The PDK used here is IHP SG13G2 with a modified .lib file: the timing, capacitance and power values were changed, while the .lef, .gds and wire RC files are unchanged. All results below are for the modified .lib, and differ from what the original PDK gives.

`src/rtl/axi_cmd_splitter.sv`:
```
// axi_cmd_splitter: splits a byte-addressed read/write request into AXI INCR
// bursts that respect a maximum beat count and 4 KB boundaries. It limits the
// number of bursts in flight, gathers one response per burst, and reports a
// sticky error code plus a burst count when the request completes.
// Ports:
//   clk, rst                      clock, asynchronous active-high reset
//   req_valid/ready/addr/length/id  request channel
//   m_ax_id/addr/len/size/burst/valid/ready  AR or AW master channel
//   resp_valid/ready/code         one response per burst (B, or R with RLAST)
//   done_valid/ready/error/bursts   completion channel
module axi_cmd_splitter #(
    parameter int unsigned C_ADDR_WIDTH      = 64,
    parameter int unsigned C_DATA_WIDTH      = 256,
    parameter int unsigned C_ID_WIDTH        = 8,
    parameter int unsigned C_LEN_WIDTH       = 36,
    parameter int unsigned C_MAX_BEATS       = 256,
    parameter int unsigned C_MAX_OUTSTANDING = 16
) (
    input  logic                    clk,
    input  logic                    rst,
    input  logic                    req_valid,
    output logic                    req_ready,
    input  logic [C_ADDR_WIDTH-1:0] req_addr,
    input  logic [C_LEN_WIDTH-1:0]  req_length,
    input  logic [C_ID_WIDTH-1:0]   req_id,
    output logic [C_ID_WIDTH-1:0]   m_ax_id,
    output logic [C_ADDR_WIDTH-1:0] m_ax_addr,
    output logic [7:0]              m_ax_len,
    output logic [2:0]              m_ax_size,
    output logic [1:0]              m_ax_burst,
    output logic                    m_ax_valid,
    input  logic                    m_ax_ready,
    input  logic                    resp_valid,
    output logic                    resp_ready,
    input  logic [1:0]              resp_code,
    output logic                    done_valid,
    input  logic                    done_ready,
    output logic [1:0]              done_error,
    output logic [15:0]             done_bursts
);

    localparam int unsigned BYTES = C_DATA_WIDTH / 8;
    localparam int unsigned SIZE  = $clog2(BYTES);
    // Beat counters hold ceil(length/BYTES) and must also hold 4 KB beat counts.
    localparam int unsigned BW    = (C_LEN_WIDTH + 1 > 13) ? C_LEN_WIDTH + 1 : 13;
    localparam int unsigned OW    = 8;

    typedef enum logic [1:0] {IDLE, ISSUE, DRAIN, DONE} state_t;

    state_t                  state;
    logic [BW-1:0]           remaining;
    logic [8:0]              cur_beats;
    logic [OW-1:0]           outstanding;

    logic                    ax_hs;
    logic                    resp_hs;
    logic [OW-1:0]           out_next;
    logic [BW-1:0]           rem_next;
    logic [C_ADDR_WIDTH-1:0] addr_next;
    logic [8:0]              beats_next;
    logic                    can_issue;
    logic [C_ADDR_WIDTH-1:0] acc_addr;
    logic [BW-1:0]           acc_total;
    logic [8:0]              acc_first;

    // Burst size = min(remaining beats, max beats, beats left in this 4 KB page).
    function automatic logic [8:0] burst_beats(input logic [C_ADDR_WIDTH-1:0] a,
                                               input logic [BW-1:0] rem);
        logic [12:0]   to_4k;
        logic [BW-1:0] lim;
        to_4k = (13'd4096 - {1'b0, a[11:0]}) >> SIZE;
        lim   = rem;
        if (BW'(C_MAX_BEATS) < lim) lim = BW'(C_MAX_BEATS);
        if (BW'(to_4k) < lim) lim = BW'(to_4k);
        return 9'(lim);
    endfunction

    assign m_ax_size  = 3'(SIZE);
    assign m_ax_burst = 2'b01;

    // Next-cycle bookkeeping shared by the state register.
    always_comb begin
        ax_hs      = m_ax_valid & m_ax_ready;
        resp_hs    = resp_valid & resp_ready;
        out_next   = outstanding + OW'(ax_hs) - OW'(resp_hs);
        rem_next   = ax_hs ? remaining - BW'(cur_beats) : remaining;
        addr_next  = ax_hs ? m_ax_addr + (C_ADDR_WIDTH'(cur_beats) << SIZE) : m_ax_addr;
        beats_next = burst_beats(addr_next, rem_next);
        can_issue  = (rem_next != '0) && (out_next < OW'(C_MAX_OUTSTANDING));
        acc_addr   = req_addr & ~(C_ADDR_WIDTH'(BYTES - 1));
        acc_total  = (BW'(req_length) + BW'(BYTES - 1)) >> SIZE;
        acc_first  = burst_beats(acc_addr, acc_total);
    end

    // Control FSM with registered outputs.
    always_ff @(posedge clk or posedge rst) begin
        if (rst) begin
            state       <= IDLE;
            remaining   <= '0;
            cur_beats   <= '0;
            outstanding <= '0;
            req_ready   <= 1'b0;
            m_ax_id     <= '0;
            m_ax_addr   <= '0;
            m_ax_len    <= '0;
            m_ax_valid  <= 1'b0;
            resp_ready  <= 1'b0;
            done_valid  <= 1'b0;
            done_error  <= 2'b00;
            done_bursts <= '0;
        end else begin
            outstanding <= out_next;
            // First SLVERR/DECERR sticks; EXOKAY has bit 1 clear and counts as OKAY.
            if (resp_hs && resp_code[1] && !done_error[1]) done_error <= resp_code;

            case (state)
                IDLE: begin
                    req_ready <= 1'b1;
                    if (req_valid && req_ready) begin
                        req_ready   <= 1'b0;
                        m_ax_id     <= req_id;
                        m_ax_addr   <= acc_addr;
                        remaining   <= acc_total;
                        cur_beats   <= acc_first;
                        m_ax_len    <= 8'(acc_first - 9'd1);
                        done_error  <= 2'b00;
                        done_bursts <= '0;
                        if (acc_total == '0) begin
                            state      <= DONE;
                            done_valid <= 1'b1;
                        end else begin
                            state      <= ISSUE;
                            m_ax_valid <= 1'b1;
                        end
                    end
                end
                ISSUE: begin
                    m_ax_addr <= addr_next;
                    remaining <= rem_next;
                    cur_beats <= beats_next;
                    m_ax_len  <= 8'(beats_next - 9'd1);
                    if (ax_hs) done_bursts <= done_bursts + 16'd1;
                    if (rem_next == '0) begin
                        m_ax_valid <= 1'b0;
                        if (out_next == '0) begin
                            state      <= DONE;
                            done_valid <= 1'b1;
                            resp_ready <= 1'b0;
                        end else begin
                            state      <= DRAIN;
                            resp_ready <= 1'b1;
                        end
                    end else begin
                        // Valid only drops on a handshake, so held bursts stay stable.
                        m_ax_valid <= can_issue;
                        resp_ready <= (out_next != '0);
                    end
                end
                DRAIN: begin
                    if (out_next == '0) begin
                        state      <= DONE;
                        done_valid <= 1'b1;
                        resp_ready <= 1'b0;
                    end else begin
                        resp_ready <= 1'b1;
                    end
                end
                DONE: begin
                    if (done_ready) begin
                        state      <= IDLE;
                        done_valid <= 1'b0;
                        req_ready  <= 1'b1;
                    end
                end
                default: state <= IDLE;
            endcase
        end
    end

endmodule

```
`config.mk`:
```
export PLATFORM = ihp-sg13g2
export DESIGN_NAME = axi_cmd_splitter
export DESIGN_NICKNAME = d
export VERILOG_FILES = /design/src/rtl/axi_cmd_splitter.sv
export SDC_FILE = /design/constraint.sdc
export NUM_CORES = 1
export LEC_CHECK = 0
export ABC_AREA = 1
export BUFFER_PORTS_ARGS = -buffer_cell sg13g2_buf_4
export CORE_UTILIZATION = 63
export CTS_CLUSTER_SIZE = 4
export DETAILED_ROUTE_END_ITERATION = 7
export LIB_FILES = /design/modified/sg13g2_stdcell_typ_1p20V_25C.lib
export PLACE_DENSITY = 0.89
export SYNTH_ARGS = -nofsm -noshare
export SYNTH_HDL_FRONTEND = slang
export SYNTH_SLANG_ARGS = --single-unit
```
`constraint.sdc`:
```
create_clock -name clk -period 4.5 [get_ports clk]
set_input_delay 0.45 -clock clk [delete_from_list [all_inputs] [get_ports clk]]
set_output_delay 0.45 -clock clk [all_outputs]
set_load 0.05 [all_outputs]
```
`ihp-sg13g2_excerpts/config.mk`:
```
# Some lines of ihp-sg13g2/config.mk
# A value set with ?= is a default, which the design's own settings replace.
export DONT_USE_CELLS += \
sg13g2_lgcp_1 \
sg13g2_sighold \
sg13g2_slgcp_1 \
sg13g2_dfrbp_2
export MIN_ROUTING_LAYER    ?= Metal2
export MAX_ROUTING_LAYER    ?= Metal5
```
`ihp-sg13g2_excerpts/tech.lef`:
```
# Some lines of ihp-sg13g2/lef/sg13g2_tech.lef
LAYER Metal1
  TYPE ROUTING ;
  DIRECTION HORIZONTAL ;
  PITCH 0.42 ;
  WIDTH 0.16 ;
END Metal1
LAYER Metal2
  TYPE ROUTING ;
  DIRECTION VERTICAL ;
  PITCH 0.48 ;
  WIDTH 0.20 ;
END Metal2
LAYER Metal3
  TYPE ROUTING ;
  DIRECTION HORIZONTAL ;
  PITCH 0.42 ;
  WIDTH 0.20 ;
END Metal3
LAYER Metal4
  TYPE ROUTING ;
  DIRECTION VERTICAL ;
  PITCH 0.48 ;
  WIDTH 0.20 ;
END Metal4
LAYER Metal5
  TYPE ROUTING ;
  DIRECTION HORIZONTAL ;
  PITCH 0.42 ;
  WIDTH 0.20 ;
END Metal5
# Some lines of ihp-sg13g2/lef/sg13g2_stdcell.lef
SITE CoreSite
  CLASS CORE ;
  SIZE 0.48 BY 3.78 ;
END CoreSite
```
`ihp-sg13g2_excerpts/setRC.tcl`:
```
# Some lines of ihp-sg13g2/setRC.tcl
# kohm/um and pF/um, for estimates until the routed wires are extracted.
set_layer_rc -layer Metal2 -resistance 2.53519E-03 -capacitance 1.69121E-04
set_layer_rc -layer Metal3 -resistance 1.54329E-03 -capacitance 1.82832E-04
set_layer_rc -layer Metal4 -resistance 6.31424E-04 -capacitance 1.66454E-04
set_layer_rc -layer Metal5 -resistance 6.84051E-04 -capacitance 8.57431E-05
set_wire_rc -signal -resistance 2.07259E-03 -capacitance 1.73072E-04
set_wire_rc -clock -resistance 2.48603E-03 -capacitance 1.44812E-04
```
`ihp-sg13g2_excerpts/modified/cells.lib`:
```
/* modified .lib: these are not the original PDK's values */
/* An excerpt, not the whole library; the values are the modified ones that the flow read. It holds,
   for a selection of cell families, the type with the most total area after synthesis of the first
   run. It also covers part of the worst setup path after layout of the first run. Some of that
   path's arcs have their delay table, with only the index points near the path's slews and loads.
   Further tables are examples, with their first few index points only. Other cells, attributes and
   tables are omitted. */
/* /design/modified/sg13g2_stdcell_typ_1p20V_25C.lib (modified) */
library (sg13g2_stdcell_typ_1p20V_25C) {
  delay_model : table_lookup;
  capacitive_load_unit (1,pf);
  leakage_power_unit : "1pW";
  time_unit : "1ns";
  voltage_unit : "1V";
  nom_voltage : 1.2;
  power_lut_template (POWER_7x7ds1) {
    variable_1 : input_transition_time;
    variable_2 : total_output_net_capacitance;
  }
  lu_table_template (TIMING_DELAY_7x7ds1) {
    variable_1 : input_net_transition;
    variable_2 : total_output_net_capacitance;
  }
  power_lut_template (passive_POWER_7x1ds1) {
    variable_1 : input_transition_time;
  }
  cell (sg13g2_a21oi_1) {
    area : 9.072;
    cell_leakage_power : 99.595;
    pin (Y) {
      direction : "output";
      function : "!((A1*A2)+B1)";
      timing () {
        related_pin : "A1";
        timing_sense : negative_unate;
        timing_type : combinational;
        cell_fall (TIMING_DELAY_7x7ds1) {
          index_1 ("0.0186, 0.0966, 0.174");
          index_2 ("0.001, 0.0234");
          values ( \
            "0.0244821, 0.0832517", \
            "0.0425522, 0.109298", \
            "0.0538571, 0.132206" \
          );
        }
      }
    }
    pin (A1) {
      direction : "input";
      capacitance : 0.00204947;
    }
    pin (A2) {
      direction : "input";
      capacitance : 0.00207365;
    }
    pin (B1) {
      direction : "input";
      capacitance : 0.00195724;
    }
  }
  cell (sg13g2_and3_1) {
    area : 12.7008;
    cell_leakage_power : 195.06;
    pin (X) {
      direction : "output";
      function : "(A*B*C)";
      timing () {
        related_pin : "A";
        timing_sense : positive_unate;
        timing_type : combinational;
        cell_rise (TIMING_DELAY_7x7ds1) {
          index_1 ("0.0186, 0.0966, 0.174");
          index_2 ("0.001, 0.0234, 0.039");
          values ( \
            "0.0719203, 0.132406, 0.167577", \
            "0.09736, 0.158254, 0.193655", \
            "0.115879, 0.178002, 0.21342" \
          );
        }
      }
    }
    pin (A) {
      direction : "input";
      capacitance : 0.00233286;
    }
    pin (B) {
      direction : "input";
      capacitance : 0.00231326;
    }
    pin (C) {
      direction : "input";
      capacitance : 0.00232068;
    }
  }
  cell (sg13g2_buf_1) {
    area : 7.2576;
    cell_leakage_power : 158.856;
    pin (X) {
      direction : "output";
      function : "A";
      timing () {
        related_pin : "A";
        timing_sense : positive_unate;
        timing_type : combinational;
        cell_rise (TIMING_DELAY_7x7ds1) {
          index_1 ("0.0966, 0.174, 0.3294");
          index_2 ("0.001, 0.0234, 0.039");
          values ( \
            "0.087123, 0.156689, 0.202519", \
            "0.108977, 0.179318, 0.22506", \
            "0.139553, 0.212839, 0.258495" \
          );
        }
      }
    }
    pin (A) {
      direction : "input";
      capacitance : 0.00190125;
    }
  }
  cell (sg13g2_dfrbpq_1) {
    area : 48.9888;
    cell_leakage_power : 464.57;
    pin (Q) {
      direction : "output";
      function : "IQ";
      timing () {
        related_pin : "CLK";
        timing_sense : non_unate;
        timing_type : rising_edge;
        cell_rise (TIMING_DELAY_7x7ds1) {
          index_1 ("0.0186, 0.0966, 0.174");
          index_2 ("0.001, 0.0234, 0.039");
          values ( \
            "0.0859716, 0.121856, 0.14568", \
            "0.106636, 0.142836, 0.166724", \
            "0.120754, 0.156888, 0.180769" \
          );
        }
      }
    }
    pin (CLK) {
      direction : "input";
      capacitance : 0.00221574;
      internal_power () {
        rise_power (passive_POWER_7x1ds1) {
          index_1 ("0.0186, 0.0966");
          values ( \
            "0.0229773, 0.0221738" \
          );
        }
      }
    }
    pin (D) {
      direction : "input";
      capacitance : 0.0011357;
    }
    pin (RESET_B) {
      direction : "input";
      capacitance : 0.00406933;
    }
    ff (IQ,IQN) {
      clear : "RESET_B'";
      clocked_on : "CLK";
      next_state : "D";
    }
  }
  cell (sg13g2_inv_1) {
    area : 5.4432;
    cell_leakage_power : 65.5233;
    pin (Y) {
      direction : "output";
      function : "!(A)";
      timing () {
        related_pin : "A";
        timing_sense : negative_unate;
        timing_type : combinational;
        cell_fall (TIMING_DELAY_7x7ds1) {
          index_1 ("0.0186, 0.0966");
          index_2 ("0.001, 0.0234");
          values ( \
            "0.0172989, 0.0627689", \
            "0.0345253, 0.102529" \
          );
        }
      }
      internal_power () {
        related_pin : "A";
        rise_power (POWER_7x7ds1) {
          index_1 ("0.0186, 0.0966");
          index_2 ("0.001, 0.0234");
          values ( \
            "0.00209535, 0.00269449", \
            "0.00209473, 0.00236097" \
          );
        }
      }
    }
    pin (A) {
      direction : "input";
      capacitance : 0.00212191;
    }
  }
  cell (sg13g2_mux2_1) {
    area : 18.144;
    cell_leakage_power : 192.144;
    pin (X) {
      direction : "output";
      function : "(!S*A0)+(S*A1)";
      timing () {
        related_pin : "A0";
        timing_sense : positive_unate;
        timing_type : combinational;
        cell_rise (TIMING_DELAY_7x7ds1) {
          index_1 ("0.0186, 0.0966");
          index_2 ("0.001, 0.0234, 0.039");
          values ( \
            "0.0583219, 0.110455, 0.143224", \
            "0.0845385, 0.136917, 0.169757" \
          );
        }
      }
    }
    pin (A0) {
      direction : "input";
      capacitance : 0.00222444;
    }
    pin (A1) {
      direction : "input";
      capacitance : 0.00230769;
    }
    pin (S) {
      direction : "input";
      capacitance : 0.00404025;
    }
  }
  cell (sg13g2_nand2_1) {
    area : 7.2576;
    cell_leakage_power : 68.2463;
    pin (Y) {
      direction : "output";
      function : "!(A*B)";
    }
    pin (A) {
      direction : "input";
      capacitance : 0.0023376;
    }
    pin (B) {
      direction : "input";
      capacitance : 0.00241228;
    }
  }
  cell (sg13g2_nand3_1) {
    area : 9.072;
    pin (Y) {
      direction : "output";
      function : "!(A*B*C)";
      timing () {
        related_pin : "B";
        timing_sense : negative_unate;
        timing_type : combinational;
        cell_fall (TIMING_DELAY_7x7ds1) {
          index_1 ("0.0186, 0.0966, 0.174");
          index_2 ("0.001, 0.0234");
          values ( \
            "0.0506491, 0.179211", \
            "0.0753359, 0.211912", \
            "0.0916151, 0.24188" \
          );
        }
      }
    }
    pin (A) {
      direction : "input";
      capacitance : 0.00233261;
    }
    pin (B) {
      direction : "input";
      capacitance : 0.00243769;
    }
    pin (C) {
      direction : "input";
      capacitance : 0.00241313;
    }
  }
  cell (sg13g2_nor2_1) {
    area : 7.2576;
    cell_leakage_power : 90.3866;
    pin (Y) {
      direction : "output";
      function : "!(A+B)";
      internal_power () {
        related_pin : "B";
        rise_power (POWER_7x7ds1) {
          index_1 ("0.0186, 0.0966");
          index_2 ("0.001, 0.0234");
          values ( \
            "0.00283408, 0.00336417", \
            "0.00272824, 0.0030428" \
          );
        }
      }
    }
    pin (A) {
      direction : "input";
      capacitance : 0.00228051;
    }
    pin (B) {
      direction : "input";
      capacitance : 0.00218929;
    }
  }
  cell (sg13g2_nor2_2) {
    area : 10.8864;
    pin (Y) {
      direction : "output";
      function : "!(A+B)";
      timing () {
        related_pin : "B";
        timing_sense : negative_unate;
        timing_type : combinational;
        cell_rise (TIMING_DELAY_7x7ds1) {
          index_1 ("0.0186, 0.0966, 0.174");
          index_2 ("0.001, 0.0234");
          values ( \
            "0.021432, 0.0685289", \
            "0.0355936, 0.091937", \
            "0.0428807, 0.111513" \
          );
        }
      }
    }
    pin (A) {
      direction : "input";
      capacitance : 0.00435249;
    }
    pin (B) {
      direction : "input";
      capacitance : 0.00420324;
    }
  }
  cell (sg13g2_nor2b_2) {
    area : 12.7008;
    pin (Y) {
      direction : "output";
      function : "!(A+!B_N)";
      timing () {
        related_pin : "A";
        timing_sense : negative_unate;
        timing_type : combinational;
        cell_rise (TIMING_DELAY_7x7ds1) {
          index_1 ("0.0186, 0.0966, 0.174");
          index_2 ("0.001, 0.0468");
          values ( \
            "0.0211981, 0.115173", \
            "0.0354007, 0.139548", \
            "0.0425752, 0.162717" \
          );
        }
      }
    }
    pin (A) {
      direction : "input";
      capacitance : 0.00425374;
    }
    pin (B_N) {
      direction : "input";
      capacitance : 0.00201035;
    }
  }
  cell (sg13g2_nor3_1) {
    area : 9.072;
    pin (Y) {
      direction : "output";
      function : "!(A+B+C)";
      timing () {
        related_pin : "B";
        timing_sense : negative_unate;
        timing_type : combinational;
        cell_rise (TIMING_DELAY_7x7ds1) {
          index_1 ("0.0186, 0.0966, 0.174");
          index_2 ("0.001, 0.0234, 0.039");
          values ( \
            "0.0492169, 0.186414, 0.280781", \
            "0.0665732, 0.206237, 0.300858", \
            "0.0775719, 0.224342, 0.319019" \
          );
        }
      }
    }
    pin (A) {
      direction : "input";
      capacitance : 0.00225823;
    }
    pin (B) {
      direction : "input";
      capacitance : 0.00226669;
    }
    pin (C) {
      direction : "input";
      capacitance : 0.00217407;
    }
  }
  cell (sg13g2_o21ai_1) {
    area : 9.072;
    cell_leakage_power : 117.775;
    pin (Y) {
      direction : "output";
      function : "!((A1+A2)*B1)";
      timing () {
        related_pin : "A1";
        timing_sense : negative_unate;
        timing_type : combinational;
        cell_rise (TIMING_DELAY_7x7ds1) {
          index_1 ("0.0186, 0.0966");
          index_2 ("0.001, 0.0234, 0.039");
          values ( \
            "0.0601573, 0.201264, 0.297886", \
            "0.0858135, 0.230429, 0.327305" \
          );
        }
      }
    }
    pin (A1) {
      direction : "input";
      capacitance : 0.00313554;
    }
    pin (A2) {
      direction : "input";
      capacitance : 0.00310676;
    }
    pin (B1) {
      direction : "input";
      capacitance : 0.00298496;
    }
  }
  cell (sg13g2_tiehi) {
    area : 7.2576;
    cell_leakage_power : 76.6473;
    pin (L_HI) {
      direction : "output";
      function : "1";
    }
  }
  cell (sg13g2_xnor2_1) {
    area : 14.5152;
    cell_leakage_power : 251.249;
    pin (Y) {
      direction : "output";
      function : "!(A^B)";
      timing () {
        related_pin : "A";
        timing_sense : non_unate;
        timing_type : combinational;
        cell_rise (TIMING_DELAY_7x7ds1) {
          index_1 ("0.0186, 0.0966, 0.174");
          index_2 ("0.001, 0.0234, 0.039");
          values ( \
            "0.0435169, 0.149132, 0.221078", \
            "0.0655502, 0.174866, 0.247103", \
            "0.0792378, 0.197094, 0.269954" \
          );
        }
      }
    }
    pin (A) {
      direction : "input";
      capacitance : 0.00567801;
    }
    pin (B) {
      direction : "input";
      capacitance : 0.00513919;
    }
  }
}
```
The following results are with the modified .lib, not the original.
Word level (Yosys, flattened, before mapping)
Cells that the tools add are included.
- latch bits: 0
- output and inout port bits: 107
- register bits: 158
- word-level logic and storage cells: 105
- bits in read-only memories: 0
- memory bits (writable): 0
- memories: 0
- bitwise operators: 2
- $add $sub $neg: 10
- multiplexer cells: 43
- div/mod/pow operators: 0
- equal/unequal tests: 10
- multiply operators: 0
- $lt $le $gt $ge: 5
- reduce and logical (&&, ||, !) cells: 21
- shifts and indexed selects: 0
- operator list (kind ; number):
    $mux 64 ; 2
    $pmux 64 s2 ; 1
    $mux 37 ; 3
    $logic_not 37->1 ; 2
    $pmux 37 s2 ; 1
    $add 64x14->64 ; 1
    $add 36x5->37 const B ; 1
    $lt 8x37->1 ; 1
    $lt 9x37->1 const A ; 1
    $reduce_bool 37->1 ; 1
    $sub 37x9->37 ; 1
    $lt 8x32->1 ; 1
    $lt 9x32->1 const A ; 1
    $mux 16 ; 2
    $mux 32 ; 1
    $pmux 16 s2 ; 1
    $mux 9 ; 3
    $sub 13x12->13 const A ; 2
    $pmux 9 s2 ; 1
    $add 16x1->16 const B ; 1
    $mux 2 ; 8
    $pmux 8 s2 ; 1
    $sub 8x1->8 const B ; 2
    $ne 2x2->1 const B ; 7
    other kinds (20) ; 45

Logic depth before layout (Yosys ltp)
Gate-level depths: netlist of the first run.
- depth after elaboration: 8
- gate-level depth with buffers: 40
- gate-level depth less buffers: 39

Least setup slack after synthesis of the first run
OpenSTA, ideal clock, no wires.
- path type: input -> register
- start point: input req_length[3]
- end point: register m_ax_len[5]
- arrival time: 2.120 ns
- slack: 2.315 ns
- data required time: 4.435 ns
- cell stages on the path: 32
- library setup time: 0.065 ns
- path buffers: 3
- cells stage by stage: nor2_1 a21oi_2 nand2_2 nor4_2 nand3_1 buf_4 nor4_2 nand2_2 inv_2 nor2_1 nor4_1 nand3_1 nor3_2 nand2_1 a21oi_1 inv_1 a21oi_1 nor2b_1 nor2b_1 nor2b_1 nor2b_2 nor2_1 buf_8 nor2_2 nor2_1 a22oi_1 buf_2 nand3_1 nor2_2 nor2_1 nor2_2 a21oi_1
- longest elaborated chain between the ends: 8
- ends and longest elaborated chain (element ; RTL line ; RTL):
    start: declaration ; 24 ; input logic [C_LEN_WIDTH-1:0] req_length,
    $add 36x5->37 (*) ; 91 ; acc_total = (BW'(req_length) + BW'(BYTES - 1)) >> SIZE;
    $lt 9x32->1 ; 73 ; if (BW'(C_MAX_BEATS) < lim) lim = BW'(C_MAX_BEATS);
    $mux 32 (*) ; 73 ;
    $lt 8x32->1 ; 74 ; if (BW'(to_4k) < lim) lim = BW'(to_4k);
    $mux 9 (*) ; 74 ;
    $sub 8x1->8 (*) ; 125 ; m_ax_len <= 8'(acc_first - 9'd1);
    $mux 8 (*) ; 119 ; if (req_valid && req_ready) begin
    $pmux 8 s2 (*) ; 116 ; case (state)
    end signal: assignment ; 125 ;
    end signal: assignment ; 141 ; m_ax_len <= 8'(beats_next - 9'd1);
    end: declaration ; 28 ; output logic [7:0] m_ax_len,
Every way passes the cells marked *; elsewhere a longest branch is shown, timed or not. The select of a mux whose other input is x is not followed.
A chain may end at the register's enable or synchronous reset.

Final worst setup path of the first run
- start point: input m_ax_ready
- end point: register m_ax_len[5]
- longest elaborated chain between the ends: 8
- ends and longest elaborated chain (element ; RTL line ; RTL):
    start: declaration ; 32 ; input logic m_ax_ready,
    $and 1x1->1 (*) ; 83 ; ax_hs = m_ax_valid & m_ax_ready;
    $mux 37 ; 86 ; rem_next = ax_hs ? remaining - BW'(cur_beats) : remaining;
    $lt 9x37->1 ; 73 ;
    $mux 37 ; 73 ;
    $lt 8x37->1 ; 74 ;
    $mux 9 (*) ; 74 ;
    $sub 8x1->8 (*) ; 141 ;
    $pmux 8 s2 (*) ; 116 ;
Marked as above.

Cells and area after synthesis of the first run, for the excerpt's cell types
- instances and area (library cell ; number ; area (µm²)):
    dfrbpq_1 ; 152 ; 7446.3
    nor2_1 ; 357 ; 2591.0
    inv_1 ; 435 ; 2367.8
    a21oi_1 ; 175 ; 1587.6
    nor3_1 ; 115 ; 1043.3
    nand2_1 ; 93 ; 675.0
    xnor2_1 ; 37 ; 537.1
    buf_1 ; 57 ; 413.7
    nand3_1 ; 28 ; 254.0
    nor2_2 ; 18 ; 196.0
    mux2_1 ; 9 ; 163.3
    o21ai_1 ; 12 ; 108.9
    and3_1 ; 7 ; 88.9
    nor2b_2 ; 3 ; 38.1
    tiehi ; 1 ; 7.3
    other types (20) ; 298 ; 3546.5
    all cells ; 1797 ; 21064.6

Cell delays on the worst setup path of the routed design of the first run
Extracted parasitics: loads include the wires, and delays are computed at the effective capacitance, not at the whole load.
- path type: input -> register
- arrival at the input port: 0.4500 ns
- arc by arc (library cell ; timing arc ; edge in and out ; input wire delay (ns) ; input transition (ns) ; fanout ; output load (pF) ; arc delay (ns)):
    buf_4 ; A -> X ; rise -> rise ; 0.0001 ; 0.0002 ; 1 ; 0.0031 ; 0.0659
    nand2_1 ; B -> Y ; rise -> fall ; 0.0000 ; 0.0213 ; 6 ; 0.0364 ; 0.1728
    inv_1 ; A -> Y ; fall -> rise ; 0.0014 ; 0.2016 ; 8 ; 0.0504 ; 0.2220
    buf_1 ; A -> X ; rise -> rise ; 0.0031 ; 0.1982 ; 8 ; 0.0276 ; 0.1966
    nor2_1 ; B -> Y ; rise -> fall ; 0.0005 ; 0.1252 ; 1 ; 0.0040 ; 0.0406
    a21oi_1 ; B1 -> Y ; fall -> rise ; 0.0000 ; 0.0268 ; 3 ; 0.0153 ; 0.0825
    inv_1 ; A -> Y ; rise -> fall ; 0.0002 ; 0.0936 ; 3 ; 0.0109 ; 0.0636
    nor4_1 ; B -> Y ; fall -> rise ; 0.0001 ; 0.0460 ; 1 ; 0.0034 ; 0.1025
    nand3_1 ; B -> Y ; rise -> fall ; 0.0000 ; 0.0841 ; 1 ; 0.0066 ; 0.1049
    nor3_1 ; B -> Y ; fall -> rise ; 0.0001 ; 0.0816 ; 2 ; 0.0066 ; 0.0980
    nor2_1 ; B -> Y ; rise -> fall ; 0.0000 ; 0.0836 ; 1 ; 0.0065 ; 0.0395
    nor3_1 ; A -> Y ; fall -> rise ; 0.0001 ; 0.0263 ; 2 ; 0.0099 ; 0.1091
    (+8 left out) ; -- ; -- ; -- ; -- ; -- ; -- ; --
    nor2_1 ; B -> Y ; rise -> fall ; 0.0001 ; 0.0526 ; 1 ; 0.0052 ; 0.0297
    nor2b_2 ; A -> Y ; fall -> rise ; 0.0000 ; 0.0220 ; 2 ; 0.0086 ; 0.0374
    nor2_1 ; B -> Y ; rise -> fall ; 0.0001 ; 0.0363 ; 4 ; 0.0122 ; 0.0382
    buf_1 ; A -> X ; fall -> fall ; 0.0000 ; 0.0331 ; 8 ; 0.0279 ; 0.1303
    a21oi_1 ; A1 -> Y ; fall -> rise ; 0.0005 ; 0.0970 ; 1 ; 0.0065 ; 0.0662
    a21oi_1 ; A2 -> Y ; rise -> fall ; 0.0001 ; 0.0530 ; 3 ; 0.0179 ; 0.0808
    nor2_2 ; A -> Y ; fall -> rise ; 0.0004 ; 0.0744 ; 4 ; 0.0118 ; 0.0627
    nand3_1 ; A -> Y ; rise -> fall ; 0.0000 ; 0.0486 ; 3 ; 0.0150 ; 0.1342
    nor2_2 ; B -> Y ; fall -> rise ; 0.0002 ; 0.1434 ; 2 ; 0.0079 ; 0.0596
    nor2_1 ; B -> Y ; rise -> fall ; 0.0000 ; 0.0476 ; 1 ; 0.0049 ; 0.0279
    nor2_2 ; B -> Y ; fall -> rise ; 0.0000 ; 0.0198 ; 1 ; 0.0036 ; 0.0270
    a21oi_1 ; A1 -> Y ; rise -> fall ; 0.0000 ; 0.0236 ; 1 ; 0.0047 ; 0.0355
- arrival time: 2.9328 ns
- data required time: 4.7951 ns
- slack: 1.8623 ns

The following results are with the modified .lib, not the original.
==> results of run 1 <==
==> cells by family after synthesis <==
kind of cell           synth area share (%)
other                                0.0689
XOR/XNOR                               3.38
flip-flops                             35.3
AO/OA/AOI/OAI                          14.9
AND/OR/NAND/NOR                        31.4
buffers and inverters                  14.1
multiplexers                          0.775
==> final timing paths <==
path / slack [ns] / endpoint / startpoint
worst max-delay path: 1.86 / m_ax_len[5] / m_ax_ready
worst min-delay path: 0.16 / m_ax_len[2] / m_ax_len[2]
worst max register to register: 1.89 / m_ax_len[5] / m_ax_valid
worst min register to register: 0.16 / m_ax_len[2] / m_ax_len[2]
max in group asynchronous: 3.03 / m_ax_addr[61] / rst
min in group asynchronous: 0.35 / m_ax_len[3] / rst
==> placed cells by master (no fill, tap or decap), drive strengths merged, types with 3 or more instances in the layout <==
| cell | n |
|---|---|
| a21oi | 179 |
| a221oi | 47 |
| a22oi | 64 |
| and2 | 6 |
| and3 | 7 |
| buf | 357 |
| dfrbpq | 152 |
| inv | 443 |
| mux2 | 9 |
| nand2 | 106 |
| nand2b | 5 |
| nand3 | 28 |
| nand4 | 10 |
| nor2 | 375 |
| nor2b | 65 |
| nor3 | 127 |
| nor4 | 42 |
| o21ai | 12 |
| tiehi | 3 |
| tielo | 7 |
| xnor2 | 37 |
| xor2 | 12 |
==> flip-flops by register name, indices dropped and copies added, names as in the netlist <==
register / flops
m_ax_addr: 59
remaining: 37
done_bursts: 16
cur_beats: 8
m_ax_id: 8
m_ax_len: 8
outstanding: 8
done_error: 2
state: 2
done_valid: 1
m_ax_valid: 1
req_ready: 1
resp_ready: 1
==> per-layer routing <==
layer	global-route usage, %	up-vias	wire [µm]
Metal1	-	6405	-
Metal2	35.5	5849	24200
Metal3	21.2	679	21800
Metal4	0.687	10	3850
Metal5	0	-	46
==> power breakdown <==
group	internal (mW)	switching [mW]	total, mW
sequential	5.53	0.337	5.86
clock	1.65	0.417	2.07
combinational	2.07	2.07	4.15
total	9.25	2.83	12.1
==> stage by stage <==
stage	util [%]	setup WS [ns]	power [mW]	area [µm²]
detailed placement	73.3	1.60	9.93	24300
global route	78.1	1.58	12.5	25800
CTS	78.1	1.93	12.0	25800
floorplan	-	2.26	8.64	21100
global placement	73.3	1.72	9.79	24300
finish	78.1	1.86	12.1	25800
==> final cells by class <==
cell class	instances	area, µm²
clock buffers	57	1580
fillers	1416	7260
inverters	443	2430
multi-input cells	1133	10600
flip-flops and latches	152	7450
tie cells	10	72.6
repair buffers	300	3680
==> worst max-delay path, delay by kind of cell <==
family                 cells  cell delay (ns)
AO/OA/AOI/OAI              5             0.30
AND/OR/NAND/NOR           21             1.46
buffers and inverters      6             0.70
==> impl_metrics.py, run 1 <==
metrics = {
    "run_status": {
        "outcome": "finished with violations",
        "violations": "fanout limit",
    },
    "grt": {
        "grt_overflow_total": 0,
        "antenna_found_initial": 0,
        "grt_pass1_wl_mm": 79.3,
        "track_usage_pct": 13.9,
        "grt_pass1_vias": 12200,
        "grt_max_degree": 17,
    },
    "placement": {
        "globalplace.congestion": 0.569,
        "io_buffers": 207,
        "place_hpwl_mm": 39.6,
        "dpl.cell_count": 2038,
    },
    "timing": {
        "layout_min_cycle_time_ns": 2.64,
        "hold_violations": 0,
        "rsz0062_at_grt": "false",
        "final.setup.tns_ns": 0,
        "fin_hold_ws_ns": 0.161,
        "worst_slew_pin_slew_ns": 0.378,
        "slew-limit-headroom_pct": 84.9,
        "fmax_ghz": 0.379,
        "final_max_slew_viol_count": 0,
        "skew_ns": 0.00868,
        "drv_fanout": 1,
        "min_period_over_period_pct": 58.6,
        "setup_viol": 0,
    },
    "drt": {
        "routedWlPerCell_um": 23.8,
        "final_antenna_net_count": 0,
        "num_vias": 12900,
        "drt_wl_total_mm": 49.9,
        "vias_per_cell": 6.18,
        "initialDrtViolationCount": 1008,
        "drc": 0,
        "dr.pass1.iters": 5,
    },
    "synthesis": {
        "synth-seq-area-share_pct": 35.3,
        "synth_ff_type": "dfrbpq_1",
        "ys_types": 35,
        "ys_top_cells_by_area": "dfrbpq_1, nor2_1, inv_1, a21oi_1, nor3_1",
        "syn_area_per_cell_um2": 11.7,
        "syn_area_um2": 21100,
        "yosys.area.top_type_share_pct": 35.3,
        "yosys-top-cells-count": "inv_1, nor2_1, a21oi_1",
        "post-synth-top-count-cell": "inv_1",
        "netlist_instances": 1797,
        "yosys.area.top_type": "dfrbpq_1",
        "ys_ff_latch": 152,
        "yosysWarningCount": 1,
    },
    "power_and_ir_drop": {
        "leakage_nw": 786,
        "powerDensity_nw_per_um2": 467,
        "vdd_drop_max_v": 0.00714,
    },
    "critical_path": {
        "worst-setup-path-type": "primary input to flop",
        "cp.arrival_ns": 2.93,
        "cp_max_fo": 8,
        "reg2regPathDepth": 31,
        "endpoint_kind": "flop",
        "start_kind": "primary input",
        "cp_common_cell": "nor2_1",
        "required_ns": 4.80,
        "crit_slowest_cell": "inv_1",
        "cp_slowest_stage_delay_ns": 0.22,
    },
    "cts": {
        "clock_sinks": 152,
        "clk_pin_slew_worst_paths_ns": 0.02,
        "clock_path_buffers": 3,
        "cts_resized": 0,
        "clkLatencyLatePin_ns": 0.37,
        "cts_tree": "built",
        "cts_root_buf": "buf_8",
        "postCtsSetupBuffers": 0,
        "cts.htree.levels": 5,
        "cts_hold_buf": 0,
        "cts_buffers": 49,
    },
    "cells_and_area": {
        "n_antenna_cell": 0,
        "fin_cells": 2095,
        "fin_nets": 2205,
        "area_growth_pct": 22.6,
        "drive_gt1_share_pct": 16.0,
    },
    "die": {
        "die_area_um2": 47500,
        "die_x_um": 218,
        "core_region_area_um2": 33100,
        "dieHeight_um": 218,
        "ios": 223,
        "tap_cells": 0,
        "start_util_pct": 63.7,
        "fp-row-count": 48,
    },
    "run": {
        "maxCapViolations": 0,
    },
    "min_path": {
        "hold_path_class": "flop to flop",
        "holdPathStages": 2,
    },
}
(Power assumes the default switching activity.)
==> run 2, diff against run 1 <==
--- a/config.mk
+++ b/config.mk
@@ -7,11 +7,11 @@
 export LEC_CHECK = 0
 export ABC_AREA = 1
 export BUFFER_PORTS_ARGS = -buffer_cell sg13g2_buf_4
-export CORE_UTILIZATION = 63
+export CORE_UTILIZATION = 53
 export CTS_CLUSTER_SIZE = 4
 export DETAILED_ROUTE_END_ITERATION = 7
 export LIB_FILES = /design/modified/sg13g2_stdcell_typ_1p20V_25C.lib
-export PLACE_DENSITY = 0.89
+export PLACE_DENSITY = 0.79
 export SYNTH_ARGS = -nofsm -noshare
 export SYNTH_HDL_FRONTEND = slang
 export SYNTH_SLANG_ARGS = --single-unit
==> constraint.sdc (replaced) <==
create_clock -name clk -period 2.35 [get_ports clk]
set_input_delay 0.235 -clock clk [delete_from_list [all_inputs] [get_ports clk]]
set_output_delay 0.235 -clock clk [all_outputs]
set_load 0.05 [all_outputs]
The following results are with the modified .lib, not the original.
==> run 2 against run 1 <==
  * The flow still finishes with violations (fanout limit)
  * Sequential share of layout area is 1.5 points lower
  * Via count increased by 0.71%
  * Cell count increased by 5.3%
  * Combinational power increased by 100%
  * Clock-buffer cell count did not move
  * Register-to-register slack got worse by 1.9 ns
  * Clock power rose by 92%
  * Non-clock buffer count grew 110
==> impl_metrics.py, run 2 (same netlist as run 1, synthesis figures left out) <==
metrics = {
    "cts": {
        "clock_sinks": 152,
        "clk_pin_slew_worst_paths_ns": 0.02,
        "cts_tree": "built",
        "cts.htree.levels": 5,
        "clkLatencyLatePin_ns": 0.37,
        "cts_buffers": 49,
        "clock_path_buffers": 3,
        "cts_root_buf": "buf_8",
    },
    "die": {
        "start_util_pct": 53.9,
        "die_x_um": 234,
        "dieHeight_um": 234,
        "ios": 223,
        "die_area_um2": 54900,
        "fp-row-count": 52,
        "core_region_area_um2": 39100,
        "tap_cells": 0,
    },
    "min_path": {
        "hold_path_class": "primary input to flop",
    },
    "run_status": {
        "outcome": "finished with violations",
        "violations": "fanout limit",
    },
    "power_and_ir_drop": {
        "powerDensity_nw_per_um2": 863,
        "vdd_drop_max_v": 0.0116,
        "leakage_nw": 1160,
    },
    "cells_and_area": {
        "largestRegisters": "m_ax_addr (59), remaining (37), done_bursts (16)",
        "fin_nets": 2315,
        "area_growth_pct": 29.2,
        "largest_reg_flops": 59,
        "regMostFlops": "m_ax_addr",
        "drive_gt1_share_pct": 17.3,
        "final.fill_count": 1943,
        "mostFrequentLayoutCells": "inv_1, nor2_1, buf_4",
        "layout_commonest_cell": "inv_1",
        "n_antenna_cell": 0,
        "fin_cells": 2205,
    },
    "drt": {
        "initialDrtViolationCount": 1032,
        "drt_wl_total_mm": 52.3,
        "final_antenna_net_count": 0,
        "routedWlPerCell_um": 23.7,
        "num_vias": 13000,
        "drc": 0,
        "dr.pass1.iters": 5,
        "vias_per_cell": 5.91,
    },
    "timing": {
        "fmax_ghz": 0.429,
        "hold_violations": 0,
        "worst_slew_pin_slew_ns": 0.285,
        "drv_fanout": 1,
        "slew-limit-headroom_pct": 88.6,
        "layout_min_cycle_time_ns": 2.33,
        "skew_ns": 0.0195,
        "setup_viol": 0,
        "rsz0062_at_grt": "true",
        "min_period_over_period_pct": 99.2,
        "final_max_slew_viol_count": 0,
        "fin_ws_ns": 0.0193,
    },
    "critical_path": {
        "required_ns": 2.66,
        "cp_slowest_stage_delay_ns": 0.16,
        "r2r_slack_ns": 0.02,
        "cp.arrival_ns": 2.64,
        "r2r_start": "cur_beats[1]",
        "endpoint_kind": "flop",
        "crit_slowest_cell": "nand3_1",
        "cp_max_fo": 7,
        "critical_path.startpoint": "cur_beats[1]",
        "cp_common_cell": "nor2_2",
        "endpoint": "m_ax_addr[60]",
        "worst-setup-path-type": "flop to flop",
        "start_kind": "flop",
        "r2r_end": "m_ax_addr[60]",
        "reg2regPathDepth": 33,
    },
    "placement": {
        "dpl.cell_count": 2064,
        "place_hpwl_mm": 40.4,
        "globalplace.congestion": 0.536,
        "place_ws_ns": -0.108,
        "io_buffers": 207,
    },
    "grt": {
        "antenna_found_initial": 0,
        "grt_max_degree": 17,
        "grt_pass1_wl_mm": 80.2,
        "grt_pass1_vias": 12500,
        "grt_overflow_total": 0,
        "track_usage_pct": 12.1,
    },
    "run": {
        "maxCapViolations": 0,
    },
}
-- run 2: cell types whose count changed in the layout (fill, tap and decap cells not counted), sizes merged --
cell | before | now
buf | 357 | 426
dlygate4sd3 | 0 | 41
-- run 2: cell type report --
class                      count  area, µm²  area share (%)
inverter                     443       2440            8.95
tie                           10       72.6           0.267
multi-input combinational   1133      10800            39.7
sequential                   152       7450            27.4
clock buffer                  57       1580            5.79
timing repair buffer         410       4880            17.9
-- run 2: worst min-delay path by stage --
stage               slack, ns  cells past startpoint             from         endpoint
floorplan                0.15                      1   outstanding[7]   outstanding[7]
global placement         0.15                      2  done_bursts[15]  done_bursts[15]
detailed placement       0.16                      2  done_bursts[15]  done_bursts[15]
CTS                    0.0006                      3     req_addr[47]    m_ax_addr[47]
global route          0.00004                      3     req_addr[34]    m_ax_addr[34]
finish                   0.03                      3     req_addr[34]    m_ax_addr[34]
-- run 2: what timing repair did --
item / 4_1_cts / 5_1_grt
gates resized for setup: 0 / 46
setup buffers: 0 / 43
hold endpoints to repair: 27 / 13
setup endpoints to repair: 0 / 34
hold buffers: 27 / 14
-- run 2: stage by stage --
| stage | power, mW | TNS (ns) | cell area [µm²] | hold WS, ns | util [%] |
|---|---|---|---|---|---|
| 6_report | 23.5 | 0 | 27200 | 0.0253 | 69.7 |
| 5_1_grt | 24.4 | -1.63 | 27200 | 0.0000379 | 69.7 |
| 3_5_place_dp | 19.1 | -0.553 | 24400 | 0.157 | 62.6 |
| 4_1_cts | 23.1 | 0 | 26500 | 0.000562 | 67.8 |
| 2_1_floorplan | 16.6 | 0 | 21100 | 0.154 | - |
| 3_3_place_gp | 18.9 | 0 | 24400 | 0.155 | 62.6 |
-- run 2: power by group --
| group | switching (mW) | internal [mW] | total, mW |
|---|---|---|---|
| logic | 4.04 | 4.24 | 8.28 |
| registers | 0.633 | 10.6 | 11.2 |
| clock network | 0.816 | 3.16 | 3.97 |
| total | 5.49 | 18.0 | 23.5 |
-- run 2: routing by layer --
metal / share of wire, % / wire length (µm) / up-vias / track usage (%)
Metal3: 45 / 23400 / 525 / 19.8
Metal1: - / - / 6636 / -
Metal5: 0.063 / 33 / - / 0
Metal4: 6.1 / 3210 / 4 / 0.666
Metal2: 49 / 25600 / 5870 / 28.9
-- run 2: critical path: cells and delay by family (launching register included) --
kind	cells	cell delay (ns)
buffers and inverters	6	0.34
xor gates and xnor gates	1	0.10
and+or+nand+nor	22	1.54
AOI/OAI and AO/OA	4	0.15
DFF	1	0.11
==> run 3, diff against run 2 <==
--- a/config.mk
+++ b/config.mk
@@ -12,6 +12,7 @@
 export DETAILED_ROUTE_END_ITERATION = 7
 export LIB_FILES = /design/modified/sg13g2_stdcell_typ_1p20V_25C.lib
 export PLACE_DENSITY = 0.79
+export RECOVER_POWER = 25
 export SYNTH_ARGS = -nofsm -noshare
 export SYNTH_HDL_FRONTEND = slang
 export SYNTH_SLANG_ARGS = --single-unit
The following results are with the modified .lib, not the original.
==> run 3 against run 2 <==
  * The flow still finishes with violations (fanout limit)
  * Register-to-register slack hardly changed
  * Clock skew unchanged
  * Clock-buffer cell count is the same
  * Hold slack is the same
  * Non-clock buffer count unchanged
  * Core utilization stayed put
  * Largest power group unchanged
  * Highest routed layer unchanged
==> impl_metrics.py, run 3 (same netlist as run 1, synthesis figures left out) <==
metrics = {
    "run_status": {
        "outcome": "finished with violations",
        "violations": "fanout limit",
    },
    "die": {
        "tap_cells": 0,
        "ios": 223,
        "dieHeight_um": 234,
        "die_area_um2": 54900,
        "fp-row-count": 52,
        "start_util_pct": 53.9,
        "die_x_um": 234,
        "core_region_area_um2": 39100,
    },
    "cts": {
        "cts_buffers": 49,
        "cts.htree.levels": 5,
        "cts_root_buf": "buf_8",
        "clock_sinks": 152,
        "clk_pin_slew_worst_paths_ns": 0.02,
        "clkLatencyLatePin_ns": 0.37,
        "cts_tree": "built",
        "clock_path_buffers": 3,
    },
    "grt": {
        "grt_overflow_total": 0,
        "grt_max_degree": 17,
        "grt_pass1_wl_mm": 80.2,
        "grt_pass1_vias": 12500,
        "track_usage_pct": 12.1,
        "antenna_found_initial": 0,
    },
    "cells_and_area": {
        "layout_commonest_cell": "inv_1",
        "fin_nets": 2315,
        "largestRegisters": "m_ax_addr (59), remaining (37), done_bursts (16)",
        "fin_cells": 2205,
        "final_area_um2": 27200,
        "n_antenna_cell": 0,
        "final_util_pct": 69.7,
        "mostFrequentLayoutCells": "inv_1, nor2_1, buf_4",
        "area_growth_pct": 29.2,
        "drive_gt1_share_pct": 17.3,
        "final.fill_count": 1943,
        "regMostFlops": "m_ax_addr",
        "largest_reg_flops": 59,
    },
    "drt": {
        "drt_wl_total_mm": 52.3,
        "vias_per_cell": 5.91,
        "routedWlPerCell_um": 23.7,
        "drc": 0,
        "initialDrtViolationCount": 1032,
        "final_antenna_net_count": 0,
        "dr.pass1.iters": 5,
        "num_vias": 13000,
    },
    "critical_path": {
        "cp.arrival_ns": 2.64,
        "required_ns": 2.66,
        "worst-setup-path-type": "flop to flop",
        "cp_slowest_stage_delay_ns": 0.16,
        "cp_max_fo": 7,
        "path_buf_inv": 6,
        "cp_top_family": "simple AND/OR/NAND/NOR gates",
        "cp_common_cell": "nor2_2",
        "endpoint_kind": "flop",
        "crit_slowest_cell": "nand3_1",
        "start_kind": "flop",
    },
    "timing": {
        "min_period_over_period_pct": 99.2,
        "drv_fanout": 1,
        "slew-limit-headroom_pct": 88.6,
        "final_max_slew_viol_count": 0,
        "hold_violations": 0,
        "setup_viol": 0,
        "skew_ns": 0.0195,
        "layout_min_cycle_time_ns": 2.33,
        "worst_slew_pin_slew_ns": 0.285,
        "fmax_ghz": 0.429,
        "rsz0062_at_grt": "true",
    },
    "power_and_ir_drop": {
        "leakage_nw": 1160,
        "powerDensity_nw_per_um2": 863,
        "vdd_drop_max_v": 0.0116,
    },
    "placement": {
        "dpl.cell_count": 2064,
        "globalplace.congestion": 0.536,
        "place_hpwl_mm": 40.4,
        "place_area_um2": 24400,
        "io_buffers": 207,
    },
    "min_path": {
        "hold_path_class": "primary input to flop",
    },
    "run": {
        "maxCapViolations": 0,
    },
}
-- run 3: worst register-to-register path: cells and delay by family (launching register included) --
| family | cells | stage delay (ns) |
|---|---|---|
| DFF | 1 | 0.11 |
| AOI/OAI and AO/OA | 4 | 0.15 |
| buffers and inverters | 6 | 0.34 |
| xor gates and xnor gates | 1 | 0.10 |
| and+or+nand+nor | 22 | 1.55 |
-- run 3: layer usage --
layer	track usage (%)	up-vias	wire, µm
Metal3	19.8	521	23400
Metal4	0.666	4	3190
Metal5	0	-	33
Metal1	-	6636	-
Metal2	28.9	5872	25700
-- run 3: final timing paths --
| kind | start | endpoint | slack (ns) | cells past startpoint |
|---|---|---|---|---|
| min in group asynchronous | rst | m_ax_addr[30] | 0.40 | 3 |
| max in group asynchronous | rst | m_ax_id[7] | 1.41 | 5 |
| max | cur_beats[1] | m_ax_addr[60] | 0.02 | 33 |
| min | req_addr[34] | m_ax_addr[34] | 0.03 | 3 |
| max reg2reg | cur_beats[1] | m_ax_addr[60] | 0.02 | 33 |
| min reg2reg | m_ax_len[2] | m_ax_len[2] | 0.16 | 2 |
-- run 3: through the flow --
| stage | setup TNS (ns) | power [mW] | setup WS (ns) | hold WS [ns] |
|---|---|---|---|---|
| 4_1_cts | 0 | 23.1 | 0.122 | 0.000562 |
| 3_3_place_gp | 0 | 18.9 | 0.0281 | 0.155 |
| 3_5_place_dp | -0.553 | 19.1 | -0.108 | 0.157 |
| 5_1_grt | -1.63 | 24.4 | -0.161 | 0.0000379 |
| 6_report | 0 | 23.5 | 0.0190 | 0.0253 |
| 2_1_floorplan | 0 | 16.6 | 0.327 | 0.154 |
-- run 3: timing repair --
action / 4_1_cts / 5_1_grt
setup buffers: 0 / 43
hold endpoints to repair: 27 / 13
setup endpoints to repair: 0 / 34
gates resized for setup: 0 / 46
hold buffers: 27 / 14
-- run 3: power breakdown --
| group | total (mW) | switching, mW | internal, mW |
|---|---|---|---|
| clock network | 3.97 | 0.816 | 3.16 |
| logic | 8.29 | 4.05 | 4.24 |
| registers | 11.2 | 0.633 | 10.6 |
| total | 23.5 | 5.49 | 18.0 |
-- run 3: area by class of cell --
class,count,area [µm²],area share (%)
Timing Repair Buffer,410,4880,17.9
Multi-Input combinational cell,1133,10800,39.7
Sequential cell,152,7450,27.4
Clock buffer,57,1580,5.79
Tie cell,10,72.6,0.267
Inverter,443,2440,8.95
